File: config.mk
export PLATFORM = ihp-sg13g2
export DESIGN_NAME = alu_arbiter
export DESIGN_NICKNAME = d
export VERILOG_FILES = /design/src/rtl/cpu_types_pkg.sv /design/src/rtl/rr_pick2.sv /design/src/rtl/alu_arbiter.sv
export SDC_FILE = /design/constraint.sdc
export NUM_CORES = 1
export LEC_CHECK = 0
export CAP_MARGIN = 20
export CELL_PAD_IN_SITES_DETAIL_PLACEMENT = 0
export CELL_PAD_IN_SITES_GLOBAL_PLACEMENT = 2
export CORE_MARGIN = 22
export CORE_UTILIZATION = 25
export DETAILED_ROUTE_END_ITERATION = 10
export DONT_BUFFER_PORTS = 1
export MAX_ROUTING_LAYER = Metal4
export PLACE_DENSITY_LB_ADDON = 0.12
export SETUP_SLACK_MARGIN = 0.5
export SYNTH_ARGS = -nofsm -noshare
export SYNTH_HDL_FRONTEND = slang
export SYNTH_HIERARCHICAL = 1
export SYNTH_SLANG_ARGS = --single-unit
File: constraint.sdc
create_clock -name CLK -period 1.8 [get_ports CLK]
set_input_delay 0.09 -clock CLK [delete_from_list [all_inputs] [get_ports CLK]]
set_output_delay 0.09 -clock CLK [all_outputs]
set_load 0.03 [all_outputs]
File: src/rtl/cpu_types_pkg.sv
// rtl/cpu_types_pkg.sv - shared ALU opcode, flag and arbiter state types
package cpu_types_pkg;

    typedef enum logic [3:0] {
        ALU_SLL  = 4'd0,
        ALU_SRL  = 4'd1,
        ALU_ADD  = 4'd2,
        ALU_SUB  = 4'd3,
        ALU_AND  = 4'd4,
        ALU_OR   = 4'd5,
        ALU_XOR  = 4'd6,
        ALU_NOR  = 4'd7,
        ALU_SLT  = 4'd8,
        ALU_SLTU = 4'd9
    } aluop_t;

    typedef struct packed {
        logic vld;
        logic cry;
        logic ngt;
        logic zro;
    } alu_flags_t;

    typedef enum logic [1:0] {
        IDLE = 2'd0,
        OWN0 = 2'd1,
        OWN1 = 2'd2
    } arb_state_t;

    // Legal codes are packed densely from SLL up to SLTU.
    function automatic logic legal_op(input logic [3:0] op);
        return op <= ALU_SLTU;
    endfunction

endpackage

File: src/rtl/rr_pick2.sv
// rtl/rr_pick2.sv - two-way round-robin / fixed-priority picker
module rr_pick2 (
    input  logic [1:0] elig,
    input  logic       last,
    input  logic       prio0,
    output logic [1:0] gnt
);

    always_comb begin
        gnt = 2'b00;
        unique case (elig)
            2'b01:   gnt = 2'b01;
            2'b10:   gnt = 2'b10;
            // On a tie the requester that did not win last time goes first.
            2'b11:   gnt = (prio0 || last) ? 2'b01 : 2'b10;
            default: gnt = 2'b00;
        endcase
    end

endmodule

File: src/rtl/alu_arbiter.sv
// rtl/alu_arbiter.sv - shares one combinational ALU between two requesters
module alu_arbiter
    import cpu_types_pkg::*;
#(
    parameter bit          PRIO0    = 1'b0,
    parameter int unsigned LOCK_MAX = 16
) (
    input  logic             CLK,
    input  logic             RST,
    input  logic [1:0]       req_valid,
    output logic [1:0]       req_ready,
    input  logic [1:0]       req_lock,
    input  logic [1:0][3:0]  req_op,
    input  logic [1:0][31:0] req_a,
    input  logic [1:0][31:0] req_b,
    output logic [1:0]       rsp_valid,
    input  logic [1:0]       rsp_ready,
    output logic [1:0][31:0] rsp_result,
    output logic [1:0][3:0]  rsp_flags,
    output logic [1:0]       rsp_err,
    output logic             lock_to,
    output logic [3:0]       alu_code,
    output logic [31:0]      alu_a,
    output logic [31:0]      alu_b,
    input  logic [31:0]      alu_rst,
    input  alu_flags_t       alu_flags
);

    localparam logic [7:0] LOCK_MAX_C = 8'(LOCK_MAX);

    arb_state_t       state_q, state_d;
    logic             last_gnt_q, last_gnt_d;
    logic [7:0]       lock_cnt_q, lock_cnt_d;
    logic             lock_to_q, lock_to_d;
    logic [1:0]       rsp_valid_q, rsp_valid_d;
    logic [1:0][31:0] rsp_result_q, rsp_result_d;
    logic [1:0][3:0]  rsp_flags_q, rsp_flags_d;
    logic [1:0]       rsp_err_q, rsp_err_d;

    logic [1:0] elig, rr_gnt, gnt;
    logic       gidx, own;

    assign elig = req_valid & (~rsp_valid_q | rsp_ready);

    rr_pick2 u_pick (
        .elig  (elig),
        .last  (last_gnt_q),
        .prio0 (PRIO0),
        .gnt   (rr_gnt)
    );

    always_comb begin
        gnt = 2'b00;
        if (!RST) begin
            unique case (state_q)
                IDLE:    gnt = rr_gnt;
                OWN0:    gnt = {1'b0, elig[0]};
                OWN1:    gnt = {elig[1], 1'b0};
                default: gnt = 2'b00;
            endcase
        end
    end

    assign gidx      = gnt[1];
    assign own       = (state_q == OWN1);
    assign req_ready = gnt;

    always_comb begin
        alu_code = ALU_ADD;
        alu_a    = '0;
        alu_b    = '0;
        if (|gnt) begin
            alu_code = req_op[gidx];
            alu_a    = req_a[gidx];
            alu_b    = req_b[gidx];
        end
    end

    always_comb begin
        rsp_valid_d  = rsp_valid_q;
        rsp_result_d = rsp_result_q;
        rsp_flags_d  = rsp_flags_q;
        rsp_err_d    = rsp_err_q;
        for (int i = 0; i < 2; i++) begin
            if (gnt[i]) begin
                rsp_valid_d[i] = 1'b1;
                if (legal_op(req_op[i])) begin
                    rsp_result_d[i] = alu_rst;
                    rsp_flags_d[i]  = alu_flags;
                    rsp_err_d[i]    = 1'b0;
                end else begin
                    rsp_result_d[i] = '0;
                    rsp_flags_d[i]  = '0;
                    rsp_err_d[i]    = 1'b1;
                end
            end else if (rsp_ready[i]) begin
                rsp_valid_d[i] = 1'b0;
            end
        end
    end

    always_comb begin
        state_d    = state_q;
        lock_cnt_d = lock_cnt_q;
        lock_to_d  = 1'b0;
        last_gnt_d = (|gnt) ? gidx : last_gnt_q;
        unique case (state_q)
            IDLE: begin
                lock_cnt_d = '0;
                if ((|gnt) && req_lock[gidx]) begin
                    state_d    = gidx ? OWN1 : OWN0;
                    lock_cnt_d = 8'd1;
                end
            end
            OWN0, OWN1: begin
                // Timeout wins over everything and hands the next tie to the other side.
                if (lock_cnt_q == LOCK_MAX_C) begin
                    state_d    = IDLE;
                    lock_cnt_d = '0;
                    lock_to_d  = 1'b1;
                    last_gnt_d = own;
                end else if (!req_lock[own]) begin
                    state_d    = IDLE;
                    lock_cnt_d = '0;
                end else begin
                    lock_cnt_d = lock_cnt_q + 8'd1;
                end
            end
            default: state_d = IDLE;
        endcase
    end

    always_ff @(posedge CLK) begin
        if (RST) begin
            state_q      <= IDLE;
            last_gnt_q   <= 1'b1;
            lock_cnt_q   <= '0;
            lock_to_q    <= 1'b0;
            rsp_valid_q  <= '0;
            rsp_result_q <= '0;
            rsp_flags_q  <= '0;
            rsp_err_q    <= '0;
        end else begin
            state_q      <= state_d;
            last_gnt_q   <= last_gnt_d;
            lock_cnt_q   <= lock_cnt_d;
            lock_to_q    <= lock_to_d;
            rsp_valid_q  <= rsp_valid_d;
            rsp_result_q <= rsp_result_d;
            rsp_flags_q  <= rsp_flags_d;
            rsp_err_q    <= rsp_err_d;
        end
    end

    assign rsp_valid  = rsp_valid_q;
    assign rsp_result = rsp_result_q;
    assign rsp_flags  = rsp_flags_q;
    assign rsp_err    = rsp_err_q;
    assign lock_to    = lock_to_q;

endmodule

==> summary.txt, run 1 <==
Global route
  • Largest net degree at the start of global routing: 75
  • Total Routing Usage GR: 10.71%
  • Global-route wire length before repair: 50400 um
  • Grt ovf: 0
  • Vias in the first global route: 5981
  • Initial antenna violation count: 0

Clocking
  • Clock latency on the worst-skew pair: 0.30 ns
  • CTS clk-pin slew, worst paths: 0.03 ns
  • CTS Root Cell: buf_8
  • Num CTS Buffers: 17
  • Clock Tree Buf Depth: 2
  • CTS tree: done
  • # H-tree levels: 4
  • Clock sink count: 88

Timing
  • Slew HR: 88.36%
  • Final slew viol count: 0
  • Clk_skew: 0.01723 ns
  • Final setup vio count: 0
  • Worst slew pin tran: 0.2919 ns
  • Max-fanout violation count: 1
  • Final hold vios: 0
  • Final Critical Period: 1.788 ns
  • Unrepaired setup endpoints after global routing: yes
  • Final period util: 99.32%
  • Maximum clock frequency: 0.5594 GHz

Routing
  • Pre-Repair DR Iteration Count: 4
  • Initial DRC count: 436
  • Vias: 6233
  • DRC viols: 0
  • Routed len/inst: 38.54 um
  • Routed Antenna Nets: 0
  • WL final: 36850 um
  • Via-per-instance ratio: 6.520

Logic synthesis
  • Synthesized area per cell: 15.02 um2
  • Post-Syn Area: 10020 um2
  • Sequential area share after synthesis: 43.03%
  • Mapped Cells: 667
  • Synth Warn #: 4
  • Unique masters post-synth: 33
  • Post-synth top flop: dfrbpq_1
  • #FFs+latches synth: 88

Outcome
  • Violated checks: fanout limit
  • Status: complete, but fails checks

Worst hold path
  • Endpoint, Worst Hold: last_gnt_q
  • Worst Hold Class: in -> reg
  • Hold Startpoint: req_valid[0]
  • Hold Path Stages: 3

Die
  • Die Ht: 244.2 um
  • I/O pin count: 327
  • Row cnt: 52
  • Core Area: 39250 um2
  • N_taps: 0
  • Die Area: 59630 um2
  • Die X: 244.2 um
  • Initial core utilization: 25.53%

Critical path
  • Critical Path Sink Type: output port
  • Worst EP arrival: 1.70 ns
  • Cells on worst reg2reg path: 12
  • Most frequent CP cell: buf_8
  • Worst r2r dst: rsp_result[38]
  • CP Class: reg -> out
  • Worst path required time: 1.71 ns
  • Slowest stage delay, CP: 0.24 ns
  • Cell Chain, Critical Path: nand2b_1, and2_1, and2_2, nor2b_2, a21o_2, buf_8, buf_2, a221oi_1, or4_1, buf_8
  • Worst path top cell family by delay: simple AND/OR/NAND/NOR gates
  • Worst Path Max Fanout: 5
  • Critical path's slowest cell: a221oi_1
  • Setup slack, reg-to-reg: 0.18 ns
  • Startpoint Class: flip-flop
  • Crit path buffers/inverters: 3
  • RR Startpoint: rsp_valid[0]

Placed design
  • Buffers added on ports: 0
  • Placer Congestion: 0.7340
  • Placed wire-length estimate: 29730 um
  • Dpl cells: 861

Pwr
  • Clock Power Share: 32.8%
  • Sequential share of power: 48.6%
  • Total Power: 6.016 mW
  • Pwr/cell area: 417.2 nW/um2
  • Cell Int Power: 4.649 mW
  • P_sw: 1.365 mW
  • Switching Share: 22.69%
  • Leak: 1656 nW
  • Combinational share of power: 18.6%
  • Peak supply drop: 9.802 mV

Finish
  • Share of layout cells above drive strength 1: 18.51%
  • Area grow syn2layout: 43.93%
  • Most common cell after layout, fill and taps aside: o21ai_1
  • Fin nets: 1130
  • Diodes inserted: 0
  • Commonest cells after routing, fill and taps aside: 146 x o21ai_1, 112 x nand3_1, 88 x tiehi
  • Layout Cells excl Fill: 956
  • Filler cell count: 2536

Job
  • Max-cap violation count: 0
-- registers in the layout, indices dropped and copies added (netlist names) --
register	flops
last_gnt_q	1
lock_cnt_q	8
lock_to	1
rsp_err	2
rsp_flags	8
rsp_result	64
rsp_valid	2
state_q	2
-- layout make-up --
class | instances | area [um2] | area share (%)
Timing Repair Buffer | 267 | 3854 | 26.72
Inverter | 44 | 243.1 | 1.686
Multi-Input combinational cell | 442 | 4563 | 31.64
Tie cell | 90 | 653.2 | 4.529
Sequential cell | 88 | 4315 | 29.92
Clock inverter | 8 | 43.55 | 0.3020
Clock buffer | 17 | 749.3 | 5.196
-- synthesized netlist by cell type, types with 12 or more instances --
cell	number	area share (%)
o21ai_1	146	13
dfrbpq_1	88	43
buf_1	38	2.8
a21oi_1	13	1.2
nand3_1	112	10
a221oi_1	68	9.9
nor2_1	12	0.87
buf_2	37	3.4
inv_1	43	2.3
nand4_1	43	4.7
-- cells by family after synthesis --
family / count (synthesis) / share of synthesized area [%]
compound gates: 234 / 25.14
xor+xnor: 8 / 1.159
buf+inv: 135 / 11.55
flops: 88 / 43.03
other cells: 2 / 0.1449
simple gates: 200 / 18.98
-- timing repair --
item	in CTS	in global routing
setup buffers	11	19
endpoints found under the setup margin	145	141
pin swaps	44	39
hold buffers	40	0
cloned	0	0
hold endpoints to repair	81	0
resized for setup	124	48
-- worst register-to-register path, stage delays in order, from the launching register on --
cell      delay [ns]
dfrbpq_2        0.19
nand2b_2        0.05
and2_1          0.09
o21ai_1         0.04
and2_2          0.13
nor2b_2         0.13
a21o_2          0.11
buf_8           0.10
buf_2           0.10
nand4_1         0.19
buf_8           0.18
buf_16          0.10
o21ai_1         0.09
-- routing by layer --
metal,up-vias,GRT usage (%),wire length (um)
Metal5,-,-,0
Metal4,0,0.05929,977
Metal3,186,12.37,16850
Metal2,2997,19.25,19020
Metal1,3050,-,-
-- worst max-delay path by stage --
stage                             end  cells after the start          from  slack (ns)
after floorplan             alu_a[10]                     11  rsp_valid[0]        0.29
after global placement       alu_b[2]                     12  rsp_valid[0]        0.15
after detailed placement    alu_a[28]                     12  rsp_valid[0]        0.07
after CTS                   alu_a[12]                     11  rsp_valid[0]      -0.001
after global routing        alu_b[31]                     12  rsp_valid[0]       -0.16
final                     alu_code[1]                     10  rsp_valid[1]        0.01
-- metrics by stage --
| step | utilization, % | cell area (um2) | TNS, ns | setup slack (ns) | hold WS (ns) |
|---|---|---|---|---|---|
| 5_1_grt | 36.74 | 14420 | -8.548 | -0.1645 | 0.005627 |
| 3_3_place_gp | 29.03 | 11390 | 0 | 0.1510 | 0.1873 |
| 6_report | 36.74 | 14420 | 0 | 0.01231 | 0.02759 |
| 3_5_place_dp | 29.04 | 11400 | 0 | 0.06646 | 0.1974 |
| 2_1_floorplan | - | 10740 | 0 | 0.2876 | 0.1768 |
| 4_1_cts | 35.25 | 13830 | -0.002344 | -0.001046 | 0.01871 |
-- power groups by stage --
stage                     clock network, mW  registers, mW  logic [mW]
after detailed placement                  0           2.95       0.765
after global routing                   2.12           2.93        1.20
after global placement                    0           2.95       0.759
final                                  1.97           2.92        1.12
after CTS                              2.04           2.93        1.01
after floorplan                           0           2.91       0.569
Note: power is estimated with default switching activity, not from simulation.
==> inputs of run 2 (changes only) <==
Settings changed: MAX_ROUTING_LAYER Metal4 to not set, RECOVER_POWER set to 50.
==> summary.txt, run 2 (synthesis gave the netlist of run 1 again) <==
Routing
  • Vias: 6246
  • Via-per-instance ratio: 6.533
  • Routed len/inst: 38.54 um
  • DRC viols: 0
  • Routed Antenna Nets: 0
  • Initial DRC count: 462
  • Pre-Repair DR Iteration Count: 5
  • WL final: 36850 um

Critical path
  • Worst Path Max Fanout: 8
  • Slowest stage delay, CP: 0.19 ns
  • Worst path top cell family by delay: simple AND/OR/NAND/NOR gates
  • Worst EP arrival: 1.70 ns
  • CP Class: reg -> out
  • Crit path buffers/inverters: 4
  • Cell Chain, Critical Path: nand2b_2, and2_1, o21ai_1, and2_2, nor2b_2, a21o_2, buf_8, buf_16, buf_1, nand3_1, a221oi_1, buf_2
  • Critical Path Sink Type: output port
  • Worst path required time: 1.71 ns
  • Setup slack, reg-to-reg: 0.18 ns
  • Startpoint Class: flip-flop
  • Critical path's slowest cell: dfrbpq_2

Timing
  • Clk_skew: 0.01335 ns
  • Unrepaired setup endpoints after global routing: yes
  • Slew HR: 88.16%
  • Worst slew pin tran: 0.2970 ns
  • Final slew viol count: 0
  • Final WS setup: 0.006718 ns
  • Final Critical Period: 1.793 ns
  • Final period util: 99.63%
  • Final hold vios: 0
  • Final setup vio count: 0
  • Max-fanout violation count: 1
  • Maximum clock frequency: 0.5576 GHz
  • Setup_tns: 0 ns

Finish
  • Layout Utilization: 36.74%
  • Filler cell count: 2536
  • Most common cell after layout, fill and taps aside: o21ai_1
  • Commonest cells after routing, fill and taps aside: 146 x o21ai_1, 112 x nand3_1, 88 x tiehi
  • Share of layout cells above drive strength 1: 18.51%
  • Area grow syn2layout: 43.93%
  • Final Cell Area: 14420 um2
  • Number of flip-flops in the largest register: 64
  • Diodes inserted: 0
  • Fin nets: 1130

Die
  • Core Area: 39250 um2
  • Die X: 244.2 um
  • I/O pin count: 327
  • Initial core utilization: 25.53%
  • Die Area: 59630 um2
  • Row cnt: 52
  • N_taps: 0
  • Die Ht: 244.2 um

Placed design
  • Buffers added on ports: 0
  • Pre-CTS WS: 0.06646 ns
  • Placer Congestion: 0.5861
  • Post-DP Area: 11400 um2
  • Placed wire-length estimate: 29730 um

Global route
  • Total Routing Usage GR: 7.744%
  • Largest net degree at the start of global routing: 75
  • Grt ovf: 0
  • Global-route wire length before repair: 50310 um
  • Initial antenna violation count: 0
  • Vias in the first global route: 5951

Pwr
  • Pwr/cell area: 417.3 nW/um2
  • Switching Share: 22.72%
  • Clock Power Share: 32.8%
  • P_sw: 1.367 mW
  • Sequential share of power: 48.6%
  • Peak supply drop: 9.638 mV
  • Leak: 1656 nW
  • Cell Int Power: 4.649 mW
  • Total Power: 6.018 mW
  • Combinational share of power: 18.6%

Job
  • Max-cap violation count: 0

Outcome
  • Violated checks: fanout limit
  • Status: complete, but fails checks

Clocking
  • Clock sink count: 88
  • CTS Root Cell: buf_8
  • Num CTS Buffers: 17
  • CTS tree: done
  • Clock latency on the worst-skew pair: 0.30 ns
  • # H-tree levels: 4
  • CTS clk-pin slew, worst paths: 0.03 ns
  • Clock Tree Buf Depth: 2

Worst hold path
  • Worst Hold Class: in -> reg
==> run 2: worst paths after layout <==
| kind | start | endpoint | cells past startpoint |
|---|---|---|---|
| setup / recovery | rsp_valid[0] | alu_a[20] | 12 |
| hold / removal | req_op[3] | rsp_err[0] | 3 |
| setup reg to reg | rsp_valid[0] | rsp_result[41] | 12 |
| hold reg to reg | lock_cnt_q[7] | lock_cnt_q[7] | 2 |
==> run 2: metal layers <==
layer	wire length, um	track usage (%)	vias up	part of all wire [%]
Metal2	18750	19.28	2985	51
Metal5	33	0	-	0.090
Metal1	-	-	3043	-
Metal3	16830	12.39	210	46
Metal4	1237	0.05929	8	3.4
==> run 2: tightest hold or removal path, cell delays in order <==
cell     delay (ns)
o21ai_1        0.06
a21o_1         0.08
a21oi_1        0.05
==> run 2: layout make-up <==
cell class	count	area (um2)	share of cell area, %
repair buffers	267	3854	26.72
inverters	44	243.1	1.686
tie cells	90	653.2	4.529
multi-input cells	442	4563	31.64
flip-flops and latches	88	4315	29.92
clock buffers	17	749.3	5.196
clock inverters	8	43.55	0.3020
==> run 2: power by group through the flow <==
stage	Sequential [mW]	Combinational (mW)	Clock, mW
2_1_floorplan	2.91	0.569	0
3_3_place_gp	2.95	0.759	0
4_1_cts	2.93	1.01	2.04
6_report	2.92	1.12	1.98
3_5_place_dp	2.95	0.765	0
5_1_grt	2.93	1.20	2.12
==> run 2: timing repair <==
action,in CTS,in global routing
pin swaps,44,41
setup buffers,11,19
hold endpoints to repair,81,0
resized for setup,124,48
endpoints found under the setup margin,145,141
hold buffers,40,0
==> run 2: through the flow <==
stage	hold WS, ns	cells
6_report	0.02561	956
5_1_grt	0.004688	956
4_1_cts	0.01871	937
3_5_place_dp	0.1974	861
3_3_place_gp	0.1873	860
2_1_floorplan	0.1768	755
==> inputs of run 3 (changes only) <==
Settings changed: CORE_MARGIN 22 to 20, GPL_TIMING_DRIVEN set to 0.
==> summary.txt, run 3 (synthesis gave the netlist of run 1 again) <==
Critical path
  • Cells on worst reg2reg path: 18
  • Critical Path Sink Type: output port
  • Worst r2r dst: rsp_result[59]
  • Critical Path Start: rsp_valid[0]
  • Setup slack, reg-to-reg: -0.14 ns
  • Worst Path Max Fanout: 8
  • RR Startpoint: rsp_valid[0]
  • Worst path required time: 1.71 ns
  • Worst path top cell family by delay: compound AO/OA/AOI/OAI gates
  • Worst Setup EP: alu_a[4]
  • Cell Chain, Critical Path: nand2b_2, and2_1, o21ai_1, and2_2, nor2b_2, a21o_2, nand2_2, buf_8, buf_16, buf_16, buf_16, buf_16, a221oi_1
  • Worst EP arrival: 2.04 ns
  • Slowest stage delay, CP: 0.44 ns
  • Critical Path Stages: 13
  • Most frequent CP cell: buf_16
  • Crit path buffers/inverters: 5
  • CP Class: reg -> out
  • Startpoint Class: flip-flop
  • Critical path's slowest cell: a221oi_1

Finish
  • Number of flip-flops in the largest register: 64
  • Share of layout cells above drive strength 1: 18.31%
  • Filler cell count: 2485
  • Reg area: 4315 um2
  • Multi-input logic area: 4570 um2
  • Layout Utilization: 39.48%
  • Fin nets: 1135
  • Most common cell after layout, fill and taps aside: o21ai_1
  • Layout Cells excl Fill: 961
  • Diodes inserted: 0
  • Area grow syn2layout: 54.67%
  • Commonest cells after routing, fill and taps aside: 146 x o21ai_1, 112 x nand3_1, 88 x buf_1, 88 x tiehi, 86 x dfrbpq_1

Die
  • Core Area: 39250 um2
  • I/O pin count: 327
  • Die X: 240.2 um
  • N_taps: 0
  • Die Area: 57690 um2
  • Initial core utilization: 25.53%
  • Die Ht: 240.2 um
  • Row cnt: 52

Routing
  • Initial DRC count: 364
  • DRC viols: 0
  • Via-per-instance ratio: 6.615
  • Vias: 6357
  • Pre-Repair DR Iteration Count: 5
  • WL final: 39330 um
  • Routed Antenna Nets: 0
  • Routed len/inst: 40.92 um

Timing
  • Setup_tns: -22.18 ns
  • Final period util: 118.3%
  • Final setup vio count: 101
  • Worst slew pin tran: 0.6148 ns
  • Final Critical Period: 2.130 ns
  • Max-fanout violation count: 1
  • Maximum clock frequency: 0.4695 GHz
  • Unrepaired setup endpoints after global routing: yes
  • Clk_skew: 0.01316 ns
  • Final hold vios: 0
  • Slew HR: 75.48%
  • Final slew viol count: 0
  • Final WS setup: -0.3301 ns

Global route
  • Total Routing Usage GR: 8.707%
  • Grt ovf: 0
  • Largest net degree at the start of global routing: 17
  • Vias in the first global route: 6293
  • Initial antenna violation count: 0
  • Global-route wire length before repair: 54760 um

Placed design
  • Placer Congestion: 0.6221
  • Buffers added on ports: 0
  • Dpl cells: 836
  • Placed wire-length estimate: 32030 um

Worst hold path
  • Hold Path Stages: 4
  • Worst Hold Class: in -> reg

Clocking
  • CTS tree: done
  • Clock latency on the worst-skew pair: 0.30 ns
  • Num CTS Buffers: 17
  • Clock sink count: 88
  • CTS clk-pin slew, worst paths: 0.03 ns
  • Clock Tree Buf Depth: 2
  • CTS Root Cell: buf_8
  • # H-tree levels: 4

Pwr
  • Pwr/cell area: 406.7 nW/um2
  • Peak supply drop: 8.226 mV
  • Leak: 1609 nW

Job
  • Max-cap violation count: 0

Outcome
  • Status: complete, but fails checks
  • Violated checks: fanout limit, setup timing
## run 3: worst min-delay path by stage
stage | startpoint | endpoint | slack, ns
global route | req_op[5] | rsp_err[1] | 0.05
floorplan | req_lock[1] | state_q[1] | 0.18
CTS | req_lock[1] | state_q[0] | 0.05
global placement | req_lock[1] | state_q[1] | 0.19
detailed placement | req_lock[1] | state_q[1] | 0.19
finish | req_lock[1] | state_q[0] | 0.08
## run 3: layout make-up
cell class	instances	area share, %
tie cells	90	4.215
flip-flops and latches	88	27.84
multi-input cells	442	29.49
clock buffers	17	4.835
clock inverters	8	0.2810
inverters	44	1.557
repair buffers	181	21.10
plain buffers	91	10.68
## run 3: per-layer routing
metal | GRT usage, % | vias up | routed length, um
Metal5 | 0 | - | 0
Metal4 | 0.3987 | 0 | 1424
Metal3 | 14.19 | 247 | 17960
Metal2 | 20.99 | 3037 | 19940
Metal1 | - | 3073 | -
## run 3: worst min-delay path, cell delays in order
cell	delay, ns
nand3b_1	0.03
o21ai_1	0.09
nand3_1	0.07
a21oi_1	0.06
## run 3: stage by stage
| step | total power, mW | worst slack, ns | hold slack (ns) | area (um2) |
|---|---|---|---|---|
| floorplan | 3.483 | 0.2876 | 0.1768 | 10740 |
| global placement | 3.679 | -0.05211 | 0.1854 | 10740 |
| detailed placement | 3.757 | -0.5648 | 0.1907 | 11330 |
| CTS | 6.191 | -0.3601 | 0.05232 | 14630 |
| global route | 6.539 | -0.4802 | 0.05301 | 15500 |
| finish | 6.303 | -0.3301 | 0.08159 | 15500 |
## run 3: what timing repair did
action | CTS | global route
pin swaps | 71 | 64
setup buffers | 40 | 17
setup endpoints to repair | 147 | 147
hold buffers | 41 | 0
endpoints found under the hold margin | 77 | 0
gates resized for setup | 189 | 64
## run 3: where the power goes
| part | switching, mW | internal [mW] |
|---|---|---|
| registers | 0.146 | 2.78 |
| logic | 0.658 | 0.716 |
| clock network | 0.660 | 1.34 |
